<file path="src/rtl/rf_wb_arbiter.sv">
// Round-robin arbiter sharing the register file write port among NREQ writeback sources.
// Registered write stage (one-cycle latency) plus a saturating contention counter.
module rf_wb_arbiter #(
    parameter int NREQ  = 3,
    parameter int WIDTH = 32,
    parameter int AW    = 5,
    parameter int CW    = 16
) (
    input  logic                  clk,
    input  logic                  rst_i,
    input  logic [NREQ-1:0]       req_valid_i,
    input  logic [NREQ*AW-1:0]    req_addr_i,
    input  logic [NREQ*WIDTH-1:0] req_data_i,
    output logic [NREQ-1:0]       req_ready_o,
    input  logic                  hold_i,
    output logic                  rf_we_o,
    output logic [AW-1:0]         rf_addr_o,
    output logic [WIDTH-1:0]      rf_data_o,
    output logic [CW-1:0]         contention_cnt_o
);

    localparam int PW = (NREQ > 1) ? $clog2(NREQ) : 1;
    localparam logic [PW-1:0] LAST = PW'(NREQ - 1);

    logic [PW-1:0]    ptr_q;
    logic [PW-1:0]    gnt_idx;
    logic             gnt_any;
    logic [AW-1:0]    sel_addr;
    logic [WIDTH-1:0] sel_data;
    logic             multi_valid;
    int               idx;

    // Scan from the highest offset down so the lowest offset from ptr wins.
    always_comb begin
        gnt_any = 1'b0;
        gnt_idx = '0;
        idx     = 0;
        if (!rst_i && !hold_i) begin
            for (int i = NREQ - 1; i >= 0; i--) begin
                idx = int'(ptr_q) + i;
                if (idx >= NREQ) idx = idx - NREQ;
                if (req_valid_i[idx]) begin
                    gnt_any = 1'b1;
                    gnt_idx = PW'(idx);
                end
            end
        end
    end

    always_comb begin
        req_ready_o = '0;
        for (int k = 0; k < NREQ; k++) begin
            req_ready_o[k] = gnt_any && (gnt_idx == PW'(k));
        end
    end

    assign sel_addr    = req_addr_i[gnt_idx*AW +: AW];
    assign sel_data    = req_data_i[gnt_idx*WIDTH +: WIDTH];
    assign multi_valid = ($countones(req_valid_i) > 1);

    always_ff @(posedge clk) begin
        if (rst_i) begin
            ptr_q            <= '0;
            rf_we_o          <= 1'b0;
            rf_addr_o        <= '0;
            rf_data_o        <= '0;
            contention_cnt_o <= '0;
        end else begin
            if (gnt_any) begin
                ptr_q     <= (gnt_idx == LAST) ? '0 : gnt_idx + 1'b1;
                rf_addr_o <= sel_addr;
                rf_data_o <= sel_data;
                // Address 0 is consumed but never written.
                rf_we_o   <= (sel_addr != '0);
            end else begin
                rf_we_o   <= 1'b0;
            end
            if (multi_valid && (contention_cnt_o != '1)) begin
                contention_cnt_o <= contention_cnt_o + 1'b1;
            end
        end
    end

endmodule

</file>
<file path="config.mk">
export PLATFORM = ihp-sg13g2
export DESIGN_NAME = rf_wb_arbiter
export DESIGN_NICKNAME = d
export VERILOG_FILES = /design/src/rtl/rf_wb_arbiter.sv
export SDC_FILE = /design/constraint.sdc
export NUM_CORES = 1
export LEC_CHECK = 0
export ABC_AREA = 0
export BUFFER_PORTS_ARGS = -buffer_cell sg13g2_buf_2
export CORE_MARGIN = 22
export CORE_UTILIZATION = 46
export DETAILED_ROUTE_END_ITERATION = 12
export HOLD_SLACK_MARGIN = 0.02
export PLACE_DENSITY = 0.78
export SLEW_MARGIN = 25
export SYNTH_ARGS = -nofsm -noshare
export SYNTH_HDL_FRONTEND = slang
export SYNTH_SLANG_ARGS = --single-unit
</file>
<file path="constraint.sdc">
create_clock -name clk -period 1.65 [get_ports clk]
set_input_delay 0.2475 -clock clk [delete_from_list [all_inputs] [get_ports clk]]
set_output_delay 0.2475 -clock clk [all_outputs]
set_load 0.01 [all_outputs]
</file>
* Word level (Yosys, flattened, before mapping) *
Index checks and enable logic that the tools add are counted.

storage, ports and cells
  register bits = 56
  latch bits = 0
  RAM bits = 0
  ROM bits = 0
  input port bits = 117
  output and inout port bits = 57
  word-level logic and storage cells = 62
  memories = 0

operators by class
  add/subtract/negate cells = 9
  multipliers = 1
  divide/modulo/power cells = 0
  order comparisons = 7
  equal/unequal tests = 3
  shift-type cells = 2
  muxes and demuxes = 24
  bitwise logic cells = 1
  reduce and logical (&&, ||, !) cells = 10

operator list
  operator                                                                              count
  32-bit two-way mux                                                                    6
  32-bit by 4-bit less-than comparator with 1-bit output (second input constant)        3
  96-bit by 8-bit indexed part select with 32-bit output                                1
  16-bit by 1-bit adder with 16-bit output (second input constant)                      1
  16-bit != test (second input constant)                                                1
  15-bit by 6-bit indexed part select with 5-bit output                                 1
  1-bit two-way mux                                                                     10
  2-bit two-way mux                                                                     5
  3-bit by 2-bit subtractor with 4-bit output (second input constant)                   2
  1-bit binary-select mux with 2-bit select                                             3
  3-bit by 2-bit greater-or-equal comparator with 1-bit output (second input constant)  2
  1-bit logical AND                                                                     5
  2-bit by 3-bit multiplier with 5-bit output (second input constant)                   1
  5-bit nonzero test                                                                    1
  2-bit by 1-bit adder with 3-bit output                                                1
  2-bit by 1-bit adder with 3-bit output (second input constant)                        1
  2-bit by 2-bit adder with 3-bit output (second input constant)                        1
  3-bit by 1-bit > comparator with 1-bit output (second input constant)                 1
  2-bit by 2-bit subtractor with 3-bit output (second input constant)                   1
  1-bit by 1-bit adder with 2-bit output                                                1
  2-bit by 1-bit adder with 2-bit output (second input constant)                        1
  2-bit by 1-bit equality test with 1-bit output (second input constant)                1
  2-bit equality test (second input constant)                                           1
  2-bit greater-or-equal comparator (second input constant)                             1
  other kinds (4)                                                                       5

* Longest topological paths before layout *
Gate-level depths: netlist (run 1).

  depth in word-level cells = 14
  gate-level depth with buffers = 9
  gate-level depth less buffers = 7

* Least setup slack after synthesis (run 1) *
OpenSTA, ideal clock, no wires.

  path type = reg2reg
  from = register contention_cnt_o[1]
  to = register contention_cnt_o[12]
  setup time = 0.122 ns
  arrival = 1.049 ns
  required time = 1.528 ns
  path slack = 0.479 ns
  stages on the path, launching flop included = 7
  buffers on the path = 0
  clock period less this slack = 1.171 ns
  cells stage by stage = dfrbpq_1 > nand3_1 > or4_1 > nor4_2 > nand3_1 > xor2_1 > nor2_1

between the ends
  longest elaborated chain between the ends = 2
  elaborated cells between the ends (all ways) = 3
  classes of those cells = 1 x add/sub; 1 x eq/ne; 1 x reduce/logical

RTL lines
  item                                                                              RTL line  source
  from (decl)                                                                       19        output logic [CW-1:0] contention_cnt_o
  from (signal assigned)                                                            79        contention_cnt_o <= contention_cnt_o + 1'b1;
  branches (longest 2 deep; another with 16-bit by 1-bit adder with 16-bit output)  -

Parallel ways; which one is timed is not known.
A chain may end at the register's enable or synchronous reset.

* Worst setup path in the final report (run 1) *
  from = register ptr_q[0]
  to = register rf_data_o[24]

between the ends
  longest elaborated chain between the ends = 12
  elaborated cells between the ends (all ways) = 32
  classes of those cells = 5 x add/sub; 3 x order compare; 1 x shift; 23 x mux

RTL lines
  item                                                                                                                         RTL line  source
  from (decl)                                                                                                                  25        logic [PW-1:0] ptr_q;
  from (signal assigned)                                                                                                       70        ptr_q <= (gnt_idx == LAST) ? '0 : gnt_idx + 1'b1;
  2-bit by 2-bit adder with 3-bit output                                                                                       40        idx = int'(ptr_q) + i;
  3-bit by 2-bit subtractor with 4-bit output or 3-bit by 2-bit greater-or-equal comparator with 1-bit output (tied branches)  41        if (idx >= NREQ) idx = idx - NREQ;
  32-bit two-way mux                                                                                                           41
  32-bit two-way mux                                                                                                           38        if (!rst_i && !hold_i) begin
  1-bit binary-select mux with 2-bit select                                                                                    42        if (req_valid_i[idx]) begin
  1-bit two-way mux (not written as such) (2 in a row)                                                                         42
  2-bit two-way mux (3 in a row)                                                                                               42
  2-bit two-way mux                                                                                                            38
  96-bit by 8-bit indexed part select with 32-bit output                                                                       58        assign sel_data = req_data_i[gnt_idx*WIDTH +: WIDTH];
  to (signal assigned)                                                                                                         72        rf_data_o <= sel_data;
  to (decl)                                                                                                                    18        output logic [WIDTH-1:0] rf_data_o,

Several ways; a longest one is shown, not always the timed one. The select of a mux whose other input is x is not followed.

==> reports/metrics.yaml, run 1 <==
outcome: "finished clean"
n_tap_cell: 0
synth-seq-area-share_pct: 45.4
synth_common_cells: "nor2_1 (121), dfrbpq_1 (56), nand2b_1 (36), nand3b_1 (35), nor4_1 (33)"
ys_warnings: 1
antenna_found_initial: 0
cts_root_buffer: "buf_4"
grt_remaining_overflow: 0
crit_path_max_incr_delay_ns: 0.23
crit_buf_inv: 2
timing_hold_violations_final: 0
synth.ff_latch_count: 56
layout_worst_path_cycle_share_pct: 87.2
layout.filler_cells: 701
n_antenna_cell: 0
worstSkewPairLatency_ns: 0.23
drt-wirelength-per-cell_um: 24.9
max_clock_freq_mhz: 695
tritoncts_clock_tree: "done"
detail_route.first_pass.iterations: 4
detail_route.drc_violations: 0
power.density_cell_area_nw_per_um2: 348
rows: 30
grt_util_all_layers_pct: 8.61
ys.flop_type: "dfrbpq_1"
clock_tree.buffer_depth: 2
worstHoldPathType: "in -> reg"
setup-violations-final: 0
pins_over_their_fanout_limit: 0
crit_path_cell_trace: "nand3b_1 > nand3_1 > and2_1 > buf_8 > buf_2 > nor2_1 > nor4_1 > nand2b_1"
slew_violations: 0
worstMarginPinSlew_ns: 0.326
timing.setup.tns_ns: 0
gr-usage-metal3_pct: 14.5
postCtsSetupBuffers: 0
detail_route.vias_per_cell: 5.31
post_route_cells_drive_above_1_share_pct: 30.2
htreeDepth: 3
power_leakage_uw: 0.338
dp_hpwl_um: 14000
cp_num_cells: 8
worst_setup_path_start_kind: "flop"
synth.cell_area_sq_um: 6040
rsz0062_at_grt: "false"
synth.avg_cell_area_sq_um: 14.9
holdPathStages: 2
die_w_um: 159
ys_top_cells_by_area: "dfrbpq_1 (45%), nor2_1 (15%), nand3b_1 (7.4%), nor4_1 (5.9%), nand2b_1 (5.4%)"
initial_utilization_pct: 46.6
critPathCaptureType: "flop"
cts.clk_slew.worst_paths_ns: 0.05
io_pins: 174
cts-buffers-inserted: 9
gp_routability_congestion: 0.623
clock-skew-final_ns: 0.00345
num_vias: 3461
maxSlewHeadroom_pct: 87.0
grt_metal4_usage_pct: 0.143
core_area_sq_um: 13000
grt_pass1_wl_um: 24100
grt_peak_use_layer: "Metal2"
synth_top_cell_area_share_pct: 45.4
first_drt_iteration_drcs: 178
antenna_left: 0
critPathArrivalTime_ns: 1.55
cts.repair.resized: 0
port_buffers: 173
finalWorstPathRequiredPeriod_ns: 1.44
yosysTopAreaCell: "dfrbpq_1"
worst-path-max-fanout: 8
design_power_total_uw: 2860
grt_util_metal2_pct: 20.5
die-area_sq_um: 25100
cts_num_sinks: 56
critical_path_required_ns: 1.77
net_total_in_the_final_layout: 771
path_class: "reg -> reg"
maximum_number_of_pins_on_one_net_before_global_route_repair: 9
totalWireLength_um: 16200
max_cap_violations: 0
synthesis.instances: 404
cts-hold-fix-buffers: 0
vias_in_the_first_global_route: 3591
netlist-cell-type-count: 33
die-height_um: 159
yosys.cell_count.top_type: "nor2_1"
areaGrowthSynthToFinish_pct: 36.0
critical_path.slowest_cell: "dfrbpq_1"
r2r_cells: 8
power.ir.vdd_worst_mv: 5.58
critical_path.top_delay_family: "simple AND/OR/NAND/NOR gates"
## kinds of logic (layout without fill, tap and decap cells)
| family | Yosys count | after routing | synth area share [%] |
|---|---|---|---|
| buf+inv | 36 | 229 | 5.38 |
| compound gates | 22 | 22 | 3.88 |
| other cells | 1 | 56 | 0.120 |
| xor+xnor | 12 | 12 | 2.88 |
| mux | 4 | 4 | 1.20 |
| flops | 56 | 56 | 45.4 |
| simple gates | 273 | 273 | 41.1 |
## cells in the final DEF (no fill, tap or decap), drive strengths merged, types with 2 or more instances in the layout
cell    synthesis  layout
nor2          122     122
inv            10      10
nand2           6       6
and4            2       2
a21o            2       2
nand3          11      11
dfrbpq         56      56
nand2b         36      36
tiehi           1      56
a221oi          4       4
mux2            4       4
nand3b         35      35
nand4           4       4
nor3            8       8
nor4           34      34
and2            4       4
nor2b           6       6
buf            26     219
xor2            9       9
xnor2           3       3
a21oi          11      11
or2             3       3
o21ai           5       5
## flip-flops by register name, summed over array words and instances (netlist names)
| signal | cells |
|---|---|
| contention_cnt_o | 16 |
| ptr_q | 2 |
| rf_addr_o | 5 |
| rf_data_o | 32 |
| rf_we_o | 1 |
## where the power goes
group / total [uW] / switching (uW) / internal (uW)
Combinational: 421 / 205 / 217
Clock: 472 / 270 / 201
Sequential: 1960 / 31.1 / 1930
Total: 2860 / 506 / 2350
## final timing paths
check	start	endpoint	slack, ns
max	ptr_q[0]	rf_data_o[24]	0.21
min	rst_i	contention_cnt_o[0]	0.19
max reg2reg	ptr_q[0]	rf_data_o[24]	0.21
min reg2reg	rf_data_o[15]	rf_data_o[15]	0.31
## layout make-up
class                   instances  area, sq um  share of cell area, %
inverters                      10         59.9                  0.729
flip-flops and latches         56         2740                   33.4
tie cells                      56          406                   4.95
clock buffers                   9          131                   1.59
multi-input cells             311         2960                   36.1
repair buffers                210         1910                   23.3
## per-layer routing
| layer | up-vias | wire length, um | share of wire, % |
|---|---|---|---|
| Metal5 | - | 0 | 0 |
| Metal4 | 0 | 607 | 3.7 |
| Metal3 | 98 | 7680 | 47 |
| Metal2 | 1508 | 7940 | 49 |
| Metal1 | 1855 | - | - |
## through the flow
stage / setup slack (ns) / util [%] / area [sq um] / hold slack [ns] / instances
floorplan: 0.479 / - / 6440 / 0.300 / 459
global placement: 0.185 / 62.4 / 8080 / 0.291 / 643
detailed placement: 0.145 / 62.4 / 8080 / 0.296 / 643
CTS: 0.222 / 63.4 / 8210 / 0.176 / 652
global route: 0.107 / 63.4 / 8210 / 0.176 / 652
finish: 0.210 / 63.4 / 8210 / 0.189 / 652
Note: power is estimated with default switching activity, not from simulation.
==> inputs of run 2 (changes only) <==
--- a/config.mk
+++ b/config.mk
@@ -7,11 +7,13 @@
 export LEC_CHECK = 0
 export ABC_AREA = 0
 export BUFFER_PORTS_ARGS = -buffer_cell sg13g2_buf_2
+export CORE_ASPECT_RATIO = 2
 export CORE_MARGIN = 22
 export CORE_UTILIZATION = 46
 export DETAILED_ROUTE_END_ITERATION = 12
 export HOLD_SLACK_MARGIN = 0.02
 export PLACE_DENSITY = 0.78
+export SKIP_LAST_GASP = 1
 export SLEW_MARGIN = 25
 export SYNTH_ARGS = -nofsm -noshare
 export SYNTH_HDL_FRONTEND = slang
==> run 2 against run 1 <==
Clock-buffer cell count did not move. Via count rose by 0.26%. Largest cell class unchanged. Power rose by 9.2%. Largest power group unchanged.
==> reports/metrics.yaml, run 2 (synthesized netlist as in run 1, its figures left out) <==
setup-violations-final: 0  # unchanged
critical_path_required_ns: 1.71  # -0.06 ns
maximum_number_of_pins_on_one_net_before_global_route_repair: 9  # unchanged
metal3RoutedLength_um: 6590  # -14%
placedCellCount: 654  # +1.7%
gr-usage-metal3_pct: 11.9  # -2.5 points
largestRegisters: "rf_data_o: 32 flops, contention_cnt_o: 16 flops, rf_addr_o: 5 flops"
worstMarginPinSlew_ns: 0.355  # +0.0294 ns
regMostFlops: "rf_data_o"
totalWireLength_um: 16800  # +3.8%
grt_remaining_overflow: 0  # unchanged
tritoncts_clock_tree: "done"
pins_over_their_fanout_limit: 0  # unchanged
layout_worst_path_cycle_share_pct: 86.0  # -1.3 points
gp_routability_congestion: 0.609  # -2.2%
final_cell_mix: "buf_2 (183), nor2_1 (121), dfrbpq_1 (56), tiehi (56), nand2b_1 (36)"
antenna_left: 0  # unchanged
antenna_found_initial: 0  # unchanged
maxSlewHeadroom_pct: 85.8  # -1.2 points
rsz0062_at_grt: "false"
cts-hold-fix-buffers: 0  # unchanged
die-area_sq_um: 25800  # +2.4%
wl_metal2_um: 9560  # +20%
critPathArrivalTime_ns: 1.48  # -0.07 ns
power.share.clock_pct: 22.9  # +6.4 points
layout.filler_cells: 701  # unchanged
power.sequential.fraction_pct: 63.3  # -5.4 points
outcome: "finished clean"
vias_in_the_first_global_route: 3515  # -2.1%
cts.clk_slew.worst_paths_ns: 0.03  # -0.02 ns
rows: 42  # +40%
detail_route.vias_per_cell: 5.23  # -1.4%
grt_pass1_wl_um: 24900  # +3.3%
power_leakage_uw: 0.317  # -6.2%
largest_register_ff_count: 32  # unchanged
htreeDepth: 3  # unchanged
power_switching_share_pct: 17.8  # +0.11 points
die_w_um: 125  # -21%
grt_peak_use_layer: "Metal2"
detail_route.drc_violations: 0  # unchanged
worstSkewPairLatency_ns: 0.18  # -0.05 ns
critPathCaptureType: "flop"
power.share.combinational_pct: 13.8  # -0.9 points
areaGrowthSynthToFinish_pct: 38.7
io_pins: 174  # unchanged
clock_tree.buffer_depth: 2  # unchanged
layout.cells.non_filler: 663  # +1.7%
timing_hold_violations_final: 0  # unchanged
setup_ws_ns: 0.231  # +0.0207 ns
routed-wl-metal4_um: 699  # +15%
n_tap_cell: 0  # unchanged
dp_hpwl_um: 14400  # +2.8%
cts.repair.resized: 0  # unchanged
cts-buffers-inserted: 9  # unchanged
layout_commonest_cell: "buf_2"
grt_metal4_usage_pct: 0.406  # +0.26 points
initial_utilization_pct: 47.2  # +0.55 points
die-height_um: 206  # +30%
max_clock_freq_mhz: 705  # +1.5%
worst_setup_path_start_kind: "flop"
grt_util_all_layers_pct: 9.00  # +0.39 points
cts_num_sinks: 56  # unchanged
cts_root_buffer: "buf_8"
core_area_sq_um: 12800  # -1.2%
worst-path-max-fanout: 8  # unchanged
timing.setup.tns_ns: 0  # unchanged
power.ir.vdd_worst_mv: 6.14  # +10%
internal_power_consumption_uw: 2560  # +9.1%
path_class: "reg -> reg"
power.density_cell_area_nw_per_um2: 373  # +7.1%
port_buffers: 173  # unchanged
detail_route.first_pass.iterations: 4  # unchanged
preCtsSetupSlack_ns: 0.168  # +0.0226 ns
finalWorstPathRequiredPeriod_ns: 1.42  # -0.0207 ns
power.net_switching_uw: 556  # +9.9%
first_drt_iteration_drcs: 212  # +19%
design_power_total_uw: 3120  # +9.2%
drt-wirelength-per-cell_um: 25.4  # +2.1%
postCtsSetupBuffers: 0  # unchanged
clock-skew-final_ns: 0.00254  # -0.000909 ns
worstHoldPathType: "in -> reg"
max_cap_violations: 0  # unchanged
slew_violations: 0  # unchanged
grt_util_metal2_pct: 25.5  # +5.0 points
num_vias: 3470  # +0.26%
post_route_cells_drive_above_1_share_pct: 30.3  # +0.10 points
n_antenna_cell: 0  # unchanged
net_total_in_the_final_layout: 782  # +1.4%
==> run 2: power by group through the flow <==
stage	Combinational [uW]	Sequential (uW)	Clock, uW
finish	432	1970	715
global route	476	1980	779
CTS	433	1980	732
detailed placement	431	1990	0
global placement	423	1990	0
floorplan	191	2000	0
==> run 2: final cells by class <==
class	count	area [sq um]	share of cell area, %
Clock buffer	9	212	2.53
Tie cell	56	406	4.85
Sequential cell	56	2740	32.7
Inverter	10	59.9	0.715
Timing Repair Buffer	221	1990	23.8
Multi-Input combinational cell	311	2960	35.4
==> run 2: worst max-delay path, stage by stage (launching register included) <==
cell	delay (ns)
dfrbpq_1	0.22
nand2b_1	0.13
a21oi_1	0.12
nor2_2	0.18
buf_8	0.13
buf_1	0.15
nor2_1	0.06
nor4_1	0.19
nand2b_1	0.11
==> run 2: worst paths after layout <==
path | start | to | slack, ns | depth (start not counted)
worst min register to register | rf_data_o[2] | rf_data_o[2] | 0.31 | 2
worst min-delay path | hold_i | ptr_q[0] | 0.28 | 4
worst max-delay path | ptr_q[1] | rf_data_o[2] | 0.23 | 8
worst max register to register | ptr_q[1] | rf_data_o[2] | 0.23 | 8
==> run 2: stage by stage <==
| stage | hold slack (ns) | cell area (sq um) | utilization (%) |
|---|---|---|---|
| after floorplan | 0.300 | 6440 | - |
| after global placement | 0.293 | 8160 | 63.8 |
| after detailed placement | 0.297 | 8160 | 63.8 |
| after CTS | 0.276 | 8380 | 65.4 |
| after global routing | 0.286 | 8380 | 65.4 |
| final | 0.284 | 8380 | 65.4 |
==> run 2: metal layers <==
layer / vias to the layer above / share of wire, %
Metal1: 1878 / -
Metal2: 1510 / 57
Metal3: 82 / 39
Metal4: 0 / 4.1
Metal5: - / 0
